==> src/rtl/cpu_pkg.sv <==
// Shared opcode encoding (same values the ALU decodes), sequencer state and op-class types.
// The op_class helper groups opcodes by the execute path they take through the sequencer.
package cpu_pkg;

  localparam logic [4:0] OP_LDW  = 5'b00000;
  localparam logic [4:0] OP_LDWI = 5'b00001;
  localparam logic [4:0] OP_STW  = 5'b00010;
  localparam logic [4:0] OP_ADD  = 5'b00011;
  localparam logic [4:0] OP_SUB  = 5'b00100;
  localparam logic [4:0] OP_SHR  = 5'b00101;
  localparam logic [4:0] OP_SHL  = 5'b00110;
  localparam logic [4:0] OP_ROR  = 5'b00111;
  localparam logic [4:0] OP_ROL  = 5'b01000;
  localparam logic [4:0] OP_AND  = 5'b01001;
  localparam logic [4:0] OP_OR   = 5'b01010;
  localparam logic [4:0] OP_ADDI = 5'b01011;
  localparam logic [4:0] OP_ANDI = 5'b01100;
  localparam logic [4:0] OP_ORI  = 5'b01101;
  localparam logic [4:0] OP_MUL  = 5'b01110;
  localparam logic [4:0] OP_DIV  = 5'b01111;
  localparam logic [4:0] OP_NEG  = 5'b10000;
  localparam logic [4:0] OP_NOT  = 5'b10001;
  localparam logic [4:0] OP_BRN  = 5'b10010;
  localparam logic [4:0] OP_JR   = 5'b10011;
  localparam logic [4:0] OP_JAL  = 5'b10100;
  localparam logic [4:0] OP_IN   = 5'b10101;
  localparam logic [4:0] OP_OUT  = 5'b10110;
  localparam logic [4:0] OP_MFHI = 5'b10111;
  localparam logic [4:0] OP_MFLO = 5'b11000;
  localparam logic [4:0] OP_NOP  = 5'b11001;
  localparam logic [4:0] OP_HALT = 5'b11010;

  typedef enum logic [2:0] {IDLE, T_Y, T_WAIT, T_EX, T_WB, T_HI} state_t;

  typedef enum logic [2:0] {CL_ALU, CL_MEM, CL_BRN, CL_MULDIV, CL_NOP, CL_HALT, CL_ILL} op_class_t;

  function automatic op_class_t op_class(input logic [4:0] op);
    op_class_t cls;
    case (op)
      OP_LDW, OP_LDWI, OP_STW:                     cls = CL_MEM;
      OP_ADD, OP_SUB, OP_SHR, OP_SHL, OP_ROR,
      OP_ROL, OP_AND, OP_OR, OP_ADDI, OP_ANDI,
      OP_ORI, OP_NEG, OP_NOT:                      cls = CL_ALU;
      OP_MUL, OP_DIV:                              cls = CL_MULDIV;
      OP_BRN:                                      cls = CL_BRN;
      OP_NOP:                                      cls = CL_NOP;
      OP_HALT:                                     cls = CL_HALT;
      default:                                     cls = CL_ILL;
    endcase
    return cls;
  endfunction

endpackage

==> src/rtl/alu_exec_sequencer_settle_counter.sv <==
// 6-bit settle counter: load wins over decrement, decrement saturates at zero.
// zero is combinational from the count register.
module settle_counter (
  input  logic       clock,
  input  logic       clear,
  input  logic       load,
  input  logic       dec,
  input  logic [5:0] load_val,
  output logic       zero
);

  logic [5:0] count_q, count_d;

  always_comb begin
    count_d = count_q;
    if (load)
      count_d = load_val;
    else if (dec && count_q != 6'd0)
      count_d = count_q - 6'd1;
  end

  always_ff @(posedge clock) begin
    if (!clear)
      count_q <= 6'd0;
    else
      count_q <= count_d;
  end

  assign zero = (count_q == 6'd0);

endmodule

==> src/rtl/alu_exec_sequencer.sv <==
// Execute-phase sequencer: one opcode per start/ready handshake, Moore strobes registered from next state.
// Done latency 2/3 cycles (nop-halt-illegal / single-cycle), N+4 for mul/div; starts while not ready are dropped.
import cpu_pkg::*;

module alu_exec_sequencer #(
  parameter int MUL_CYCLES = 4,
  parameter int DIV_CYCLES = 34
) (
  input  logic       clock,
  input  logic       clear,
  input  logic       start,
  input  logic [4:0] opcode,
  output logic       ready,
  output logic       busy,
  output logic [4:0] alu_opcode,
  output logic       yin,
  output logic       zin,
  output logic       zlowout,
  output logic       zhighout,
  output logic       rc_wr,
  output logic       lo_wr,
  output logic       hi_wr,
  output logic       pc_wr,
  output logic       mar_wr,
  output logic       done,
  output logic       illegal,
  output logic       halted
);

  localparam logic [5:0] MUL_LOAD = 6'(MUL_CYCLES - 1);
  localparam logic [5:0] DIV_LOAD = 6'(DIV_CYCLES - 1);

  state_t     state_q, state_d;
  logic [4:0] alu_opcode_q, alu_opcode_d;
  logic       halted_q, halted_d;
  logic       ready_q, ready_d, busy_q, busy_d;
  logic       yin_q, yin_d, zin_q, zin_d, zlowout_q, zlowout_d, zhighout_q, zhighout_d;
  logic       rc_wr_q, rc_wr_d, lo_wr_q, lo_wr_d, hi_wr_q, hi_wr_d;
  logic       pc_wr_q, pc_wr_d, mar_wr_q, mar_wr_d, done_q, done_d, illegal_q, illegal_d;
  logic       cnt_load, cnt_dec, cnt_zero;
  logic [5:0] cnt_val;
  op_class_t  cls;
  logic       exec_op;

  settle_counter u_settle (
    .clock    (clock),
    .clear    (clear),
    .load     (cnt_load),
    .dec      (cnt_dec),
    .load_val (cnt_val),
    .zero     (cnt_zero)
  );

  always_comb begin
    state_d      = state_q;
    alu_opcode_d = alu_opcode_q;
    halted_d     = halted_q;
    cnt_load     = 1'b0;
    cnt_dec      = 1'b0;
    cnt_val      = 6'd0;
    cls          = op_class(alu_opcode_q);
    exec_op      = (cls == CL_ALU) || (cls == CL_MEM) || (cls == CL_BRN) || (cls == CL_MULDIV);

    case (state_q)
      IDLE: begin
        if (start && ready_q) begin
          alu_opcode_d = opcode;
          state_d      = T_Y;
        end
      end
      T_Y: begin
        case (cls)
          CL_MULDIV: begin
            cnt_load = 1'b1;
            cnt_val  = (alu_opcode_q == OP_MUL) ? MUL_LOAD : DIV_LOAD;
            state_d  = T_WAIT;
          end
          CL_NOP, CL_ILL: state_d = T_WB;
          CL_HALT: begin
            halted_d = 1'b1;
            state_d  = T_WB;
          end
          default: state_d = T_EX;
        endcase
      end
      T_WAIT: begin
        if (cnt_zero)
          state_d = T_EX;
        else
          cnt_dec = 1'b1;
      end
      T_EX:    state_d = T_WB;
      T_WB:    state_d = (cls == CL_MULDIV) ? T_HI : IDLE;
      T_HI:    state_d = IDLE;
      default: state_d = IDLE;
    endcase

    // Outputs are decoded from the state being entered, so they flop in with it.
    ready_d    = (state_d == IDLE) && !halted_d;
    busy_d     = (state_d != IDLE);
    yin_d      = (state_d == T_Y);
    zin_d      = (state_d == T_EX);
    zlowout_d  = (state_d == T_WB) && exec_op;
    rc_wr_d    = (state_d == T_WB) && (cls == CL_ALU);
    mar_wr_d   = (state_d == T_WB) && (cls == CL_MEM);
    pc_wr_d    = (state_d == T_WB) && (cls == CL_BRN);
    lo_wr_d    = (state_d == T_WB) && (cls == CL_MULDIV);
    zhighout_d = (state_d == T_HI);
    hi_wr_d    = (state_d == T_HI);
    done_d     = ((state_d == T_WB) && (cls != CL_MULDIV)) || (state_d == T_HI);
    illegal_d  = (state_d == T_WB) && (cls == CL_ILL);
  end

  always_ff @(posedge clock) begin
    if (!clear) begin
      state_q      <= IDLE;
      alu_opcode_q <= OP_NOP;
      halted_q     <= 1'b0;
      ready_q      <= 1'b1;
      busy_q       <= 1'b0;
      yin_q        <= 1'b0;
      zin_q        <= 1'b0;
      zlowout_q    <= 1'b0;
      zhighout_q   <= 1'b0;
      rc_wr_q      <= 1'b0;
      lo_wr_q      <= 1'b0;
      hi_wr_q      <= 1'b0;
      pc_wr_q      <= 1'b0;
      mar_wr_q     <= 1'b0;
      done_q       <= 1'b0;
      illegal_q    <= 1'b0;
    end else begin
      state_q      <= state_d;
      alu_opcode_q <= alu_opcode_d;
      halted_q     <= halted_d;
      ready_q      <= ready_d;
      busy_q       <= busy_d;
      yin_q        <= yin_d;
      zin_q        <= zin_d;
      zlowout_q    <= zlowout_d;
      zhighout_q   <= zhighout_d;
      rc_wr_q      <= rc_wr_d;
      lo_wr_q      <= lo_wr_d;
      hi_wr_q      <= hi_wr_d;
      pc_wr_q      <= pc_wr_d;
      mar_wr_q     <= mar_wr_d;
      done_q       <= done_d;
      illegal_q    <= illegal_d;
    end
  end

  assign ready      = ready_q;
  assign busy       = busy_q;
  assign alu_opcode = alu_opcode_q;
  assign halted     = halted_q;
  assign yin        = yin_q;
  assign zin        = zin_q;
  assign zlowout    = zlowout_q;
  assign zhighout   = zhighout_q;
  assign rc_wr      = rc_wr_q;
  assign lo_wr      = lo_wr_q;
  assign hi_wr      = hi_wr_q;
  assign pc_wr      = pc_wr_q;
  assign mar_wr     = mar_wr_q;
  assign done       = done_q;
  assign illegal    = illegal_q;

endmodule

==> config.mk <==
export PLATFORM = ihp-sg13g2
export DESIGN_NAME = alu_exec_sequencer
export DESIGN_NICKNAME = d
export VERILOG_FILES = /design/src/rtl/cpu_pkg.sv /design/src/rtl/alu_exec_sequencer_settle_counter.sv /design/src/rtl/alu_exec_sequencer.sv
export SDC_FILE = /design/constraint.sdc
export NUM_CORES = 1
export LEC_CHECK = 0
export ABC_AREA = 1
export BUFFER_PORTS_ARGS = -buffer_cell sg13g2_buf_1
export CAP_MARGIN = 0
export CORE_MARGIN = 20
export CORE_UTILIZATION = 41
export DETAILED_ROUTE_END_ITERATION = 8
export RECOVER_POWER = 50
export SKIP_CTS_REPAIR_TIMING = 1
export SYNTH_ARGS = -nofsm -noshare
export SYNTH_HDL_FRONTEND = slang
export SYNTH_SLANG_ARGS = --single-unit
==> constraint.sdc <==
create_clock -name clock -period 3.05 [get_ports clock]
set_clock_uncertainty 0.1 [all_clocks]
set_input_delay 0.1525 -clock clock [delete_from_list [all_inputs] [get_ports clock]]
set_output_delay 0.1525 -clock clock [all_outputs]
set_load 0.02 [all_outputs]
## After elaboration in Yosys (flattened, before gate mapping)

Memories as Yosys holds them, arrays and structs flattened. A register that Yosys moved wholly into a read port is not among the register bits.
Index checks and enable logic that the tools add are counted.

- Equality and inequality tests: 16
- Bitwise logic cells: 0
- Shifts and indexed selects: 0
- Reduce and logical (&&, ||, !) cells: 24
- Multipliers: 0
- $lt $le $gt $ge: 0
- Multiplexer cells: 18
- Divide/modulo/power cells: 0
- Add/subtract/negate cells: 1

Operators with widths:

| operator | count |
|---|---|
| 6-bit two-way mux | 5 |
| 3-bit equality test (second input constant) | 6 |
| 3-bit by 2-bit equality test with 1-bit output (second input constant) | 5 |
| 3-bit one-hot mux with 5 select lines | 1 |
| 1-bit logical AND | 10 |
| 5-bit two-way mux | 2 |
| 3-bit by 1-bit equality test with 1-bit output (second input constant) | 3 |
| 3-bit logical NOT | 3 |
| 3-bit two-way mux | 3 |
| 6-bit logical NOT | 1 |
| 1-bit two-way mux | 6 |
| 3-bit one-hot mux with 2 select lines | 1 |
| 6-bit nonzero test | 1 |
| 6-bit by 1-bit subtractor with 6-bit output (second input constant) | 1 |
| 5-bit by 4-bit equality test with 1-bit output (second input constant) | 1 |
| 1-bit logical OR | 4 |
| 3-bit by 2-bit != test with 1-bit output (second input constant) | 1 |
| 3-bit nonzero test | 1 |
| 3-bit OR reduction | 1 |
| 2-bit AND reduction | 1 |
| 2-bit nonzero test | 1 |
| 1-bit logical NOT | 1 |

- Latch bits: 0
- Output and inout bits: 19
- Bits in writable memories: 0
- Bits in read-only memories: 96
- Memories: 1
- Register bits: 27
- Input bits: 8

Memories:

| memory | depth | bits a word | rd ports | clocked after memory_dff | wr ports | RTL line | source |
|---|---|---|---|---|---|---|---|
| (name not given) | 32 | 3 | 1 | 1 | 0 | cpu_pkg.sv:39 | `case (op)` |

## Logic depth before layout (Yosys ltp)

Gate-level depths: netlist of run 1.

- Depth after elaboration: 7
- Gate-level depth with buffers: 10
- Gate-level depth less buffers: 10

## Cells and area by module

From an unflattened synthesis of run 1, not the netlist that was laid out.

- Cells, all modules: 189
- Area total of the unflattened synthesis: 2,777.8 um2

By module, submodules not included:

| module | seq. area each (um2) | cells an instance | area an instance (um2) | times used |
|---|---|---|---|---|
| alu_exec_sequencer | 1,175.7 | 123 | 1,985.0 | 1 |
| settle_counter | 293.9 | 66 | 792.9 | 1 |

## Least setup slack after synthesis of run 1

OpenSTA, ideal clock, no wires.

- Path kind: reg-to-reg
- Start point: reg ready_q (netlist: ready)
- End point: reg cls[0] (netlist name)
- Arrival: 891 ps
- Stages on the path, launching flop included: 10
- Required time: 2,830 ps
- Buffers on the path: 0
- Library setup time: 120 ps
- Slack: 1,938 ps
- Clock period less this slack: 1,112 ps
- Cell sequence: dfrbpq_1 > nand2_1 > inv_1 > nand2_2 > nand2_2 > nand3_1 > nor2_2 > nand2_1 > nor2b_1 > nor2_1

- Word-level cells in the longest chain between the ends: 4

RTL lines:

| element | RTL line | source |
|---|---|---|
| from (decl) | alu_exec_sequencer.sv:36 | `logic ready_q, ready_d, busy_q, busy_d;` |
| from (signal assigned) | alu_exec_sequencer.sv:136 | `ready_q <= ready_d;` |
| 1-bit logical AND | alu_exec_sequencer.sv:66 | `if (start && ready_q) begin` |
| 2-bit AND reduction (no source line) | - |  |
| 5-bit two-way mux (no source line) (2 in a row) | - |  |

No other way between the ends.
A chain may end at the register's enable or synchronous reset.

## Worst setup path in the final report of run 1

- Start point: reg state_q[0]
- End point: reg cls[1] (netlist name)

- Word-level cells in the longest chain between the ends: 4

RTL lines:

| element | RTL line | source |
|---|---|---|
| from (decl) | alu_exec_sequencer.sv:33 | `state_t state_q, state_d;` |
| from (signal assigned) | alu_exec_sequencer.sv:133 | `state_q <= state_d;` |
| 3-bit logical NOT | alu_exec_sequencer.sv:64 | `case (state_q)` |
| 2-bit AND reduction (no source line) | - |  |
| 5-bit two-way mux (no source line) (2 in a row) | - |  |

No other way between the ends.

==> impl_table.tex, run 1 <==
\begin{tabular}{lr}
\hline
Metric & Value \\
\hline
\multicolumn{2}{l}{\textbf{GRT}} \\
\quad Number of global-route vias before repair & 1,106 \\
\quad Largest net degree at the start of global routing & 9 \\
\quad Overall routing resource usage & 4.57\% \\
\quad Global-route wire length before repair & 6.69 mm \\
\quad Residual overflow from global routing & 0 \\
\quad Antenna violations before repair & 0 \\
\multicolumn{2}{l}{\textbf{Setup path}} \\
\quad Startpoint of the lowest-slack register-to-register path & state\_q[0] \\
\quad Reg-to-reg critical path endpoint & cls[1] \\
\quad Worst R2R Setup Slack & 1.71 ns \\
\quad Worst EP arrival & 1.35 ns \\
\quad CP Launch Point & state\_q[0] \\
\quad Crit Path Category & flop to flop \\
\quad Critical Path Sink Type & flop \\
\quad Max Fanout on Critical Path & 7 \\
\quad Required time at the endpoint of the critical path & 3.05 ns \\
\quad R2r worst-path depth & 8 \\
\quad Critical path startpoint category & flop \\
\multicolumn{2}{l}{\textbf{Place}} \\
\quad Detailed-placement wirelength estimate & 3.35 mm \\
\quad Placed Cells & 221 \\
\quad Number of port buffers & 26 \\
\quad Setup WS pre-CTS & 1.80 ns \\
\quad Final RePlAce weighted congestion & 0.510 \\
\multicolumn{2}{l}{\textbf{STA}} \\
\quad Max Clk Rate & 744 MHz \\
\quad Tightest Pin Transition & 0.194 ns \\
\quad Worst slew margin relative to its limit & 92.3\% \\
\quad Final worst setup slack & 1.71 ns \\
\quad Total of endpoints with negative setup slack in the final report & 0 \\
\quad Max-fanout violation count & 0 \\
\quad Count of final hold-check violations & 0 \\
\quad Time the final worst path needs with I/O delays and setup & 1.34 ns \\
\quad Fin. max-slew vios & 0 \\
\quad Final cycle utilization of the critical path & 44.1\% \\
\quad Sum of negative setup slack & 0 ns \\
\quad Unrepaired setup endpoints after global routing & false \\
\multicolumn{2}{l}{\textbf{Hold path}} \\
\quad Cells on Worst Hold Path & 3 \\
\quad Endpoint, Worst Hold & u\_settle.count\_q[1] \\
\quad Hold\_sp & clear \\
\quad Worst hold-check path type & input port to flop \\
\multicolumn{2}{l}{\textbf{Finish}} \\
\quad Area taken by flip-flops and latches & 1470 um2 \\
\quad Area of the multi-input gates & 916 um2 \\
\quad Utilization after layout & 52.0\% \\
\quad Layout Area Growth over Synthesis & 20.7\% \\
\quad Number of inserted diodes & 0 \\
\quad \# fillers & 372 \\
\quad Layout cell share with drive strength beyond 1 & 6.47\% \\
\quad Non-filler cells, final & 232 \\
\quad Final net count & 240 \\
\multicolumn{2}{l}{\textbf{Floorplanning}} \\
\quad Die span in y & 119 um \\
\quad TAP cells & 0 \\
\quad Full die area & 14,200 um2 \\
\quad Total number of placement rows & 20 \\
\quad Overall die width & 119 um \\
\quad Standard cell core area & 5950 um2 \\
\quad Initial Utilization & 43.1\% \\
\quad I/O pin count & 27 \\
\multicolumn{2}{l}{\textbf{Drt}} \\
\quad DR WL/cell & 17.8 um \\
\quad Via count & 1,133 \\
\quad Remaining routing DRC violations & 0 \\
\quad Drt first-iter violations & 33 \\
\quad Highest metal layer with signal wires & Metal4 \\
\quad Metal3 WL post-DR & 1.81 mm \\
\quad Number of detailed-routing iterations run before antenna repair & 4 \\
\quad Aggregate routed wire length & 4.12 mm \\
\quad Metal2 layer wirelength in the final routing & 2.23 mm \\
\quad Number of antenna-violating nets in the routed design & 0 \\
\quad Routed wire length on Metal4 & 83 um \\
\quad Via density per instance & 4.88 \\
\multicolumn{2}{l}{\textbf{Synth}} \\
\quad Average instance area after synthesis & 15.4 um2 \\
\quad Number of warnings issued by yosys & 1 \\
\quad Flip-flop and latch count after synthesis & 30 \\
\quad Portion of the post-synthesis area used by sequential elements & 57.3\% \\
\quad Area of the mapped netlist & 2560 um2 \\
\quad Number of distinct library cell variants in the gate-level netlist after synthesis & 20 \\
\quad Number of standard cells after synthesis & 167 \\
\multicolumn{2}{l}{\textbf{Clock network}} \\
\quad Clock net sink count & 30 \\
\quad Later-pin clock latency in the skew report & 0.22 ns \\
\quad Clock slew at reported path FFs & 0.04 ns \\
\quad Max clock buf depth & 2 \\
\quad Clock tree from TritonCTS & done \\
\quad Buffer type at the clock tree root & sg13g2\_buf\_4 \\
\quad H-tree level count & 3 \\
\quad Clock buffers created by TritonCTS & 9 \\
\multicolumn{2}{l}{\textbf{Pwr}} \\
\quad Power density over cell area & 338 nW/um2 \\
\quad Leakage power & 185 nW \\
\quad Overall power after layout & 1.05 mW \\
\quad Max VDD drop & 3.61 mV \\
\multicolumn{2}{l}{\textbf{Run status}} \\
\quad Result of the run & completed \\
\multicolumn{2}{l}{\textbf{Flow run}} \\
\quad Number of maximum-capacitance constraint violations & 0 \\
\hline
\end{tabular}
==> cell families after synthesis <==
family	share of synthesized area, %
buffers and inverters	6.51
other	0.283
AOI/OAI and AO/OA	5.31
DFF	57.3
xor gates and xnor gates	1.13
and+or+nand+nor	29.4
==> worst max-delay path by stage <==
stage | end | cells after the start
CTS | cls[1] | 8
finish | cls[1] | 8
global placement | cls[1] | 8
global route | cls[0] | 9
detailed placement | cls[1] | 8
floorplan | cls[0] | 9
==> flip-flops by register name, indices dropped and copies added (netlist names) <==
register and count:
zin 1, busy 1, cls 3, pc_wr 1, alu_opcode 5, mar_wr 1
hi_wr 1, state_q 3, u_settle.count_q 6, yin 1, rc_wr 1, ready 1
done 1, lo_wr 1, zlowout 1, halted 1, illegal 1
==> power breakdown <==
part | switching [mW] | internal (mW)
clock network | 0.0899 | 0.109
logic | 0.133 | 0.0674
registers | 0.0281 | 0.617
total | 0.251 | 0.794
==> metrics by stage <==
stage,area (um2),hold WS [ns]
CTS,3100,0.0999
global placement,2960,0.177
global route,3090,0.0968
floorplan,2770,0.162
finish,3090,0.104
detailed placement,2960,0.183
==> routing by layer <==
metal / vias to the layer above / track usage (%)
Metal3: 16 / 6.91
Metal5: - / 0
Metal2: 464 / 12.1
Metal4: 0 / 0
Metal1: 653 / -
==> synthesized netlist by cell type (all sizes together) <==
library cell,number,area (um2)
dfrbpq,30,1470
nand2,29,218
inv,28,152
nor2,22,167
nand3,17,154
a21oi,10,90.7
nor3,8,87.1
nor2b,6,58.1
o21ai,5,45.4
nand2b,3,27.2
nand4,3,32.7
buf,2,14.5
nor4,1,10.9
tiehi,1,7.26
xnor2,1,14.5
xor2,1,14.5
==> placed cells by master, fill, tap and decap left out <==
cell type | netlist | layout
sg13g2_nand4_1 | 3 | 3
sg13g2_nor3_2 | 2 | 2
sg13g2_a21oi_1 | 10 | 10
sg13g2_buf_4 | 0 | 9
sg13g2_nand2_1 | 27 | 28
sg13g2_nor2_2 | 2 | 2
sg13g2_nor3_1 | 6 | 6
sg13g2_nand2_2 | 2 | 1
sg13g2_inv_1 | 28 | 30
sg13g2_nor2b_2 | 1 | 1
sg13g2_o21ai_1 | 5 | 5
sg13g2_nor2_1 | 20 | 20
sg13g2_nand3_1 | 17 | 17
sg13g2_nor2b_1 | 5 | 5
sg13g2_xnor2_1 | 1 | 1
sg13g2_nor4_1 | 1 | 1
sg13g2_tiehi | 1 | 30
sg13g2_dfrbpq_1 | 30 | 30
sg13g2_xor2_1 | 1 | 1
sg13g2_buf_1 | 2 | 27
sg13g2_nand2b_1 | 3 | 3
==> final cells by class <==
type | instances | area share (%)
inverters | 28 | 4.93
multi-input cells | 106 | 29.6
tie cells | 30 | 7.04
clock buffers | 9 | 4.22
clock inverters | 2 | 0.352
repair buffers | 27 | 6.33
flip-flops and latches | 30 | 47.5
==> critical path, stage by stage, from the launching register on <==
cell             delay, ns
sg13g2_dfrbpq_1       0.20
sg13g2_nor3_2         0.17
sg13g2_nand2_1        0.22
sg13g2_inv_1          0.10
sg13g2_nor2_1         0.06
sg13g2_nor2_2         0.11
sg13g2_nand3_1        0.12
sg13g2_nand2b_1       0.10
sg13g2_nand2_1        0.04
Note: power is estimated with default switching activity, not from simulation.
==> run 2: changes to the inputs <==
Clock period 3.05 ns to 1.3 ns, I/O delays scaled along.
==> impl_table.tex, run 2 (synthesis gave the netlist of run 1 again) <==
\begin{tabular}{lr}
\hline
Metric & Value \\
\hline
\multicolumn{2}{l}{\textbf{STA}} \\
\quad Final cycle utilization of the critical path & 91.3\% (was 44.1\%) \\
\quad Worst slew margin relative to its limit & 93.4\% (was 92.3\%) \\
\quad Max-fanout violation count & 0 (unchanged) \\
\quad Count of final hold-check violations & 0 (unchanged) \\
\quad Fin. max-slew vios & 0 (unchanged) \\
\quad Time the final worst path needs with I/O delays and setup & 1.19 ns (was 1.34 ns) \\
\quad Total of endpoints with negative setup slack in the final report & 0 (unchanged) \\
\quad Final worst setup slack & 0.113 ns (was 1.71 ns) \\
\quad Hold Slack & 0.0573 ns (was 0.104 ns) \\
\quad Max Clk Rate & 843 MHz (was 744 MHz) \\
\quad Tightest Pin Transition & 0.165 ns (was 0.194 ns) \\
\multicolumn{2}{l}{\textbf{Clock network}} \\
\quad Clock net sink count & 30 (unchanged) \\
\quad Max clock buf depth & 2 (unchanged) \\
\quad Clock buffers created by TritonCTS & 9 (unchanged) \\
\quad Buffer type at the clock tree root & sg13g2\_buf\_4 (unchanged) \\
\quad Later-pin clock latency in the skew report & 0.22 ns (about the same) \\
\quad Clock tree from TritonCTS & done (unchanged) \\
\quad Clock slew at reported path FFs & 0.04 ns (about the same) \\
\quad H-tree level count & 3 (unchanged) \\
\multicolumn{2}{l}{\textbf{Drt}} \\
\quad Number of detailed-routing iterations run before antenna repair & 4 (unchanged) \\
\quad DR WL/cell & 16.9 um (was 17.8 um) \\
\quad Via density per instance & 4.83 (was 4.88) \\
\quad Number of antenna-violating nets in the routed design & 0 (unchanged) \\
\quad Remaining routing DRC violations & 0 (unchanged) \\
\quad Via count & 1,178 (was 1,133) \\
\quad Aggregate routed wire length & 4.13 mm (was 4.12 mm) \\
\quad Drt first-iter violations & 45 (was 33) \\
\multicolumn{2}{l}{\textbf{Finish}} \\
\quad Most common library cell in the layout ignoring fill and taps & sg13g2\_buf\_1 \\
\quad Layout cell share with drive strength beyond 1 & 8.61\% (was 6.47\%) \\
\quad Non-filler cells, final & 244 (was 232) \\
\quad Number of inserted diodes & 0 (unchanged) \\
\quad Final net count & 252 (was 240) \\
\quad Most frequent cells in the layout & sg13g2\_buf\_1 (34), sg13g2\_dfrbpq\_1 (30), sg13g2\_tiehi (30), sg13g2\_inv\_1 (29), sg13g2\_nand2\_1 (27) (was sg13g2\_inv\_1 (30), sg13g2\_dfrbpq\_1 (30), sg13g2\_tiehi (30), sg13g2\_nand2\_1 (28), sg13g2\_buf\_1 (27)) \\
\quad Area taken by flip-flops and latches & 1470 um2 (unchanged) \\
\quad Largest reg by FF count & u\_settle.count\_q (unchanged) \\
\quad Number of flip-flops under the largest register name & 6 (unchanged) \\
\quad Layout Area Growth over Synthesis & 25.8\% (was 20.7\%) \\
\quad Cell area after layout & 3220 um2 (was 3090 um2) \\
\quad \# fillers & 364 (was 372) \\
\quad Area of the multi-input gates & 924 um2 (was 916 um2) \\
\multicolumn{2}{l}{\textbf{Floorplanning}} \\
\quad Overall die width & 119 um (unchanged) \\
\quad I/O pin count & 27 (unchanged) \\
\quad Standard cell core area & 5950 um2 (unchanged) \\
\quad Full die area & 14,200 um2 (unchanged) \\
\quad Die span in y & 119 um (unchanged) \\
\quad TAP cells & 0 (unchanged) \\
\quad Initial Utilization & 43.1\% (unchanged) \\
\quad Total number of placement rows & 20 (unchanged) \\
\multicolumn{2}{l}{\textbf{GRT}} \\
\quad Number of global-route vias before repair & 1,136 (was 1,106) \\
\quad Overall routing resource usage & 4.43\% (was 4.57\%) \\
\quad Antenna violations before repair & 0 (unchanged) \\
\quad Metal3 track demand over resource & 6.78\% (was 6.91\%) \\
\quad Largest net degree at the start of global routing & 9 (unchanged) \\
\quad Residual overflow from global routing & 0 (unchanged) \\
\quad Metal4 track demand over resource in global routing & 0\% (unchanged) \\
\quad Metal2 usage in global routing & 11.6\% (was 12.1\%) \\
\quad Busiest layer in global routing & Metal2 (unchanged) \\
\quad Global-route wire length before repair & 6.48 mm (was 6.69 mm) \\
\multicolumn{2}{l}{\textbf{Place}} \\
\quad Detailed-placement wirelength estimate & 3.31 mm (was 3.35 mm) \\
\quad Setup WS pre-CTS & 0.0269 ns (was 1.80 ns) \\
\quad Final RePlAce weighted congestion & 0.508 (was 0.510) \\
\quad Placed Cells & 226 (was 221) \\
\quad Area of placed instances & 2990 um2 (was 2960 um2) \\
\quad Number of port buffers & 26 (unchanged) \\
\multicolumn{2}{l}{\textbf{Setup path}} \\
\quad Critical Path Sink Type & flop (unchanged) \\
\quad CP Launch Point & u\_settle.count\_q[0] (was state\_q[0]) \\
\quad Biggest cell delay along the critical path & 0.22 ns (about the same) \\
\quad CP max-delay cell & sg13g2\_dfrbpq\_1 (was sg13g2\_nand2\_1) \\
\quad Required time at the endpoint of the critical path & 1.28 ns (was 3.05 ns) \\
\quad Worst EP arrival & 1.17 ns (was 1.35 ns) \\
\quad Startpoint of the lowest-slack register-to-register path & u\_settle.count\_q[0] (was state\_q[0]) \\
\quad Critical path startpoint category & flop (unchanged) \\
\quad Critical path cell sequence & nor3\_1 > nand4\_1 > nand2\_1 > nor2b\_1 > nand2\_1 > nor2\_1 > nor3\_1 (was nor3\_2 > nand2\_1 > inv\_1 > nor2\_1 > nor2\_2 > nand3\_1 > nand2b\_1 > nand2\_1) \\
\quad Crit Path Category & flop to flop (unchanged) \\
\quad Max Fanout on Critical Path & 4 (was 7) \\
\multicolumn{2}{l}{\textbf{Pwr}} \\
\quad Power density over cell area & 780 nW/um2 (was 338 nW/um2) \\
\quad Leakage power & 179 nW (was 185 nW) \\
\quad Max VDD drop & 7.47 mV (was 3.61 mV) \\
\multicolumn{2}{l}{\textbf{Flow run}} \\
\quad Number of maximum-capacitance constraint violations & 0 (unchanged) \\
\multicolumn{2}{l}{\textbf{Hold path}} \\
\quad Worst hold-check path type & input port to flop (unchanged) \\
\quad Hold\_sp & opcode[2] (was clear) \\
\multicolumn{2}{l}{\textbf{Run status}} \\
\quad Result of the run & completed (unchanged) \\
\hline
\end{tabular}
[run 2: changes by cell type in the layout (fill, tap and decap cells not counted), sizes merged]
cell and change:
dlygate4sd3 +2, buf +10
[run 2: area by class of cell]
cell class	count	area share (%)
repair buffers	39	9.85
multi-input cells	106	28.6
clock buffers	9	4.05
flip-flops and latches	30	45.6
inverters	28	4.78
tie cells	30	6.75
clock inverters	2	0.338
[run 2: stage by stage]
stage | util (%) | TNS (ns) | total power, mW
2_1_floorplan | - | 0 | 1.87
3_3_place_gp | 50.3 | 0 | 2.02
3_5_place_dp | 50.3 | 0 | 2.02
4_1_cts | 52.7 | 0 | 2.50
5_1_grt | 54.2 | -0.00794 | 2.65
6_report | 54.2 | 0 | 2.51
[run 2: layer usage]
layer   wire, um  vias up
Metal1         -      676
Metal2      2250      494
Metal3      1850        8
Metal4        31        0
Metal5         0        -
[run 2: power by group]
group	internal (mW)	switching [mW]	total (mW)
clock	0.257	0.215	0.472
sequential	1.45	0.0661	1.51
combinational	0.200	0.327	0.527
total	1.91	0.608	2.51
[run 2: final timing paths]
check	to	slack, ns	cells after the start
setup / recovery	u_settle.count_q[4]	0.11	7
hold / removal	alu_opcode[2]	0.06	5
setup reg to reg	u_settle.count_q[4]	0.11	7
hold reg to reg	rc_wr	0.19	1
[run 2: worst max-delay path: cells and delay by family, from the launching register on]
family | cells | cell delay [ns]
simple gates | 7 | 0.72
flops | 1 | 0.22
==> run 3: changes to the inputs <==
Clock period 1.3 ns to 1.1 ns, I/O delays scaled along.
==> impl_table.tex, run 3 (synthesis gave the netlist of run 1 again) <==
\begin{tabular}{lr}
\hline
Metric & Value \\
\hline
\multicolumn{2}{l}{\textbf{Run status}} \\
\quad Result of the run & finished with violations (was completed) \\
\quad Violated checks & setup timing \\
\multicolumn{2}{l}{\textbf{GRT}} \\
\quad Busiest layer in global routing & Metal2 (unchanged) \\
\quad Largest net degree at the start of global routing & 9 (unchanged) \\
\quad Metal3 track demand over resource & 7.52\% (was 6.78\%) \\
\quad Antenna violations before repair & 0 (unchanged) \\
\quad Number of global-route vias before repair & 1,270 (was 1,136) \\
\quad Residual overflow from global routing & 0 (unchanged) \\
\quad Metal2 usage in global routing & 11.3\% (was 11.6\%) \\
\quad Metal4 track demand over resource in global routing & 0\% (unchanged) \\
\quad Global-route wire length before repair & 6.91 mm (was 6.48 mm) \\
\quad Overall routing resource usage & 4.58\% (was 4.43\%) \\
\multicolumn{2}{l}{\textbf{Setup path}} \\
\quad Worst EP arrival & 1.24 ns (was 1.17 ns) \\
\quad Critical path startpoint category & flop (unchanged) \\
\quad Max Fanout on Critical Path & 6 (was 4) \\
\quad R2r worst-path depth & 9 (was 7) \\
\quad Reg-to-reg critical path endpoint & cls[1] (was u\_settle.count\_q[4]) \\
\quad Worst R2R Setup Slack & -0.13 ns (was 0.11 ns) \\
\quad Critical Path Sink Type & flop (unchanged) \\
\quad Startpoint of the lowest-slack register-to-register path & state\_q[0] (was u\_settle.count\_q[0]) \\
\quad Required time at the endpoint of the critical path & 1.11 ns (was 1.28 ns) \\
\quad Crit Path Category & flop to flop (unchanged) \\
\multicolumn{2}{l}{\textbf{Floorplanning}} \\
\quad Standard cell core area & 5950 um2 (unchanged) \\
\quad Overall die width & 119 um (unchanged) \\
\quad TAP cells & 0 (unchanged) \\
\quad I/O pin count & 27 (unchanged) \\
\quad Full die area & 14,200 um2 (unchanged) \\
\quad Initial Utilization & 43.1\% (unchanged) \\
\quad Die span in y & 119 um (unchanged) \\
\quad Total number of placement rows & 20 (unchanged) \\
\multicolumn{2}{l}{\textbf{Finish}} \\
\quad Largest reg by FF count & u\_settle.count\_q (unchanged) \\
\quad Most frequent cells in the layout & sg13g2\_buf\_1 (59), sg13g2\_tiehi (30), sg13g2\_inv\_1 (26), sg13g2\_dfrbpq\_1 (26), sg13g2\_nand2\_1 (18) (was sg13g2\_buf\_1 (34), sg13g2\_dfrbpq\_1 (30), sg13g2\_tiehi (30), sg13g2\_inv\_1 (29), sg13g2\_nand2\_1 (27)) \\
\quad Number of flip-flops under the largest register name & 6 (unchanged) \\
\quad Layout Area Growth over Synthesis & 35.2\% (was 25.8\%) \\
\quad Non-filler cells, final & 269 (was 244) \\
\quad Most common library cell in the layout ignoring fill and taps & sg13g2\_buf\_1 (unchanged) \\
\quad Number of inserted diodes & 0 (unchanged) \\
\quad Final net count & 277 (was 252) \\
\quad Layout cell share with drive strength beyond 1 & 17.5\% (was 8.61\%) \\
\multicolumn{2}{l}{\textbf{Hold path}} \\
\quad Worst hold-check path type & input port to flop (unchanged) \\
\quad Cells on Worst Hold Path & 2 (was 5) \\
\quad Endpoint, Worst Hold & alu\_opcode[0] (was alu\_opcode[2]) \\
\quad Hold\_sp & clear (was opcode[2]) \\
\multicolumn{2}{l}{\textbf{Pwr}} \\
\quad Max VDD drop & 7.85 mV (was 7.47 mV) \\
\quad Overall power after layout & 3.10 mW (was 2.51 mW) \\
\quad Power density over cell area & 896 nW/um2 (was 780 nW/um2) \\
\quad Leakage power & 165 nW (was 179 nW) \\
\multicolumn{2}{l}{\textbf{STA}} \\
\quad Unrepaired setup endpoints after global routing & true \\
\quad Final worst setup slack & -0.132 ns (was 0.113 ns) \\
\quad Final cycle utilization of the critical path & 112\% (was 91.3\%) \\
\quad Time the final worst path needs with I/O delays and setup & 1.23 ns (was 1.19 ns) \\
\quad Worst slew margin relative to its limit & 92.6\% (was 93.4\%) \\
\quad Total of endpoints with negative setup slack in the final report & 4 (was 0) \\
\quad Max Clk Rate & 812 MHz (was 843 MHz) \\
\quad Tightest Pin Transition & 0.186 ns (was 0.165 ns) \\
\quad Fin. max-slew vios & 0 (unchanged) \\
\quad Max-fanout violation count & 0 (unchanged) \\
\quad Count of final hold-check violations & 0 (unchanged) \\
\multicolumn{2}{l}{\textbf{Place}} \\
\quad Setup WS pre-CTS & -0.0839 ns (was 0.0269 ns) \\
\quad Placed Cells & 248 (was 226) \\
\quad Final RePlAce weighted congestion & 0.528 (was 0.508) \\
\quad Number of port buffers & 26 (unchanged) \\
\quad Detailed-placement wirelength estimate & 3.39 mm (was 3.31 mm) \\
\multicolumn{2}{l}{\textbf{Clock network}} \\
\quad Clock tree from TritonCTS & done (unchanged) \\
\quad Max clock buf depth & 2 (unchanged) \\
\quad Clock buffers created by TritonCTS & 9 (unchanged) \\
\quad Clock net sink count & 30 (unchanged) \\
\quad Buffer type at the clock tree root & sg13g2\_buf\_4 (unchanged) \\
\quad H-tree level count & 3 (unchanged) \\
\quad Later-pin clock latency in the skew report & 0.22 ns (about the same) \\
\quad Clock slew at reported path FFs & 0.04 ns (about the same) \\
\multicolumn{2}{l}{\textbf{Drt}} \\
\quad Number of antenna-violating nets in the routed design & 0 (unchanged) \\
\quad Via density per instance & 4.74 (was 4.83) \\
\quad Number of detailed-routing iterations run before antenna repair & 4 (unchanged) \\
\quad Remaining routing DRC violations & 0 (unchanged) \\
\quad Via count & 1,274 (was 1,178) \\
\quad DR WL/cell & 17.0 um (was 16.9 um) \\
\quad Aggregate routed wire length & 4.56 mm (was 4.13 mm) \\
\quad Drt first-iter violations & 52 (was 45) \\
\multicolumn{2}{l}{\textbf{Flow run}} \\
\quad Number of maximum-capacitance constraint violations & 0 (unchanged) \\
\hline
\end{tabular}
[run 3: how the worst max path moves through the flow]
stage,to,slack (ns),cells past startpoint,startpoint
2_1_floorplan,cls[0],0.006,8,state_q[0]
3_3_place_gp,cls[1],-0.03,8,state_q[0]
3_5_place_dp,cls[1],-0.08,8,state_q[2]
4_1_cts,cls[0],-0.11,8,state_q[1]
5_1_grt,cls[0],-0.22,9,state_q[0]
6_report,cls[1],-0.13,9,state_q[0]
[run 3: final cells by class]
cell class                 instances  area (um2)
timing repair buffer              64         479
fill                             362        2490
multi-input combinational        106         991
clock inverter                     2        10.9
inverter                          28         160
clock buffer                       9         131
tie                               30         218
sequential                        30        1480
[run 3: through the flow]
stage                     utilization [%]  hold WS (ns)  area [um2]  TNS, ns
after floorplan                         -        0.0647        2780        0
after global placement               53.0         0.176        3160  -0.0596
after detailed placement             53.0         0.184        3160   -0.207
after CTS                            55.4        0.0273        3300   -0.287
after global routing                 58.2        0.0403        3470    -1.06
final                                58.2        0.0394        3470   -0.318
[run 3: layer usage]
| metal | wire length [um] | share of wire (%) |
|---|---|---|
| Metal2 | 2530 | 56 |
| Metal3 | 1940 | 43 |
| Metal5 | 0 | 0 |
| Metal4 | 87 | 1.9 |
[run 3: critical path, cell delays in order (launching register included)]
cell             delay (ns)
sg13g2_dfrbpq_2        0.20
sg13g2_nor3_2          0.14
sg13g2_nand2_2         0.13
sg13g2_buf_1           0.11
sg13g2_nand2_2         0.04
sg13g2_inv_2           0.03
sg13g2_nor3_2          0.16
sg13g2_buf_1           0.11
sg13g2_nand2b_1        0.07
sg13g2_nand2_2         0.04
[run 3: where the power goes]
group	switching, mW	internal [mW]	total, mW
clock network	0.249	0.303	0.552
registers	0.0731	1.72	1.79
logic	0.463	0.298	0.760
total	0.785	2.32	3.10
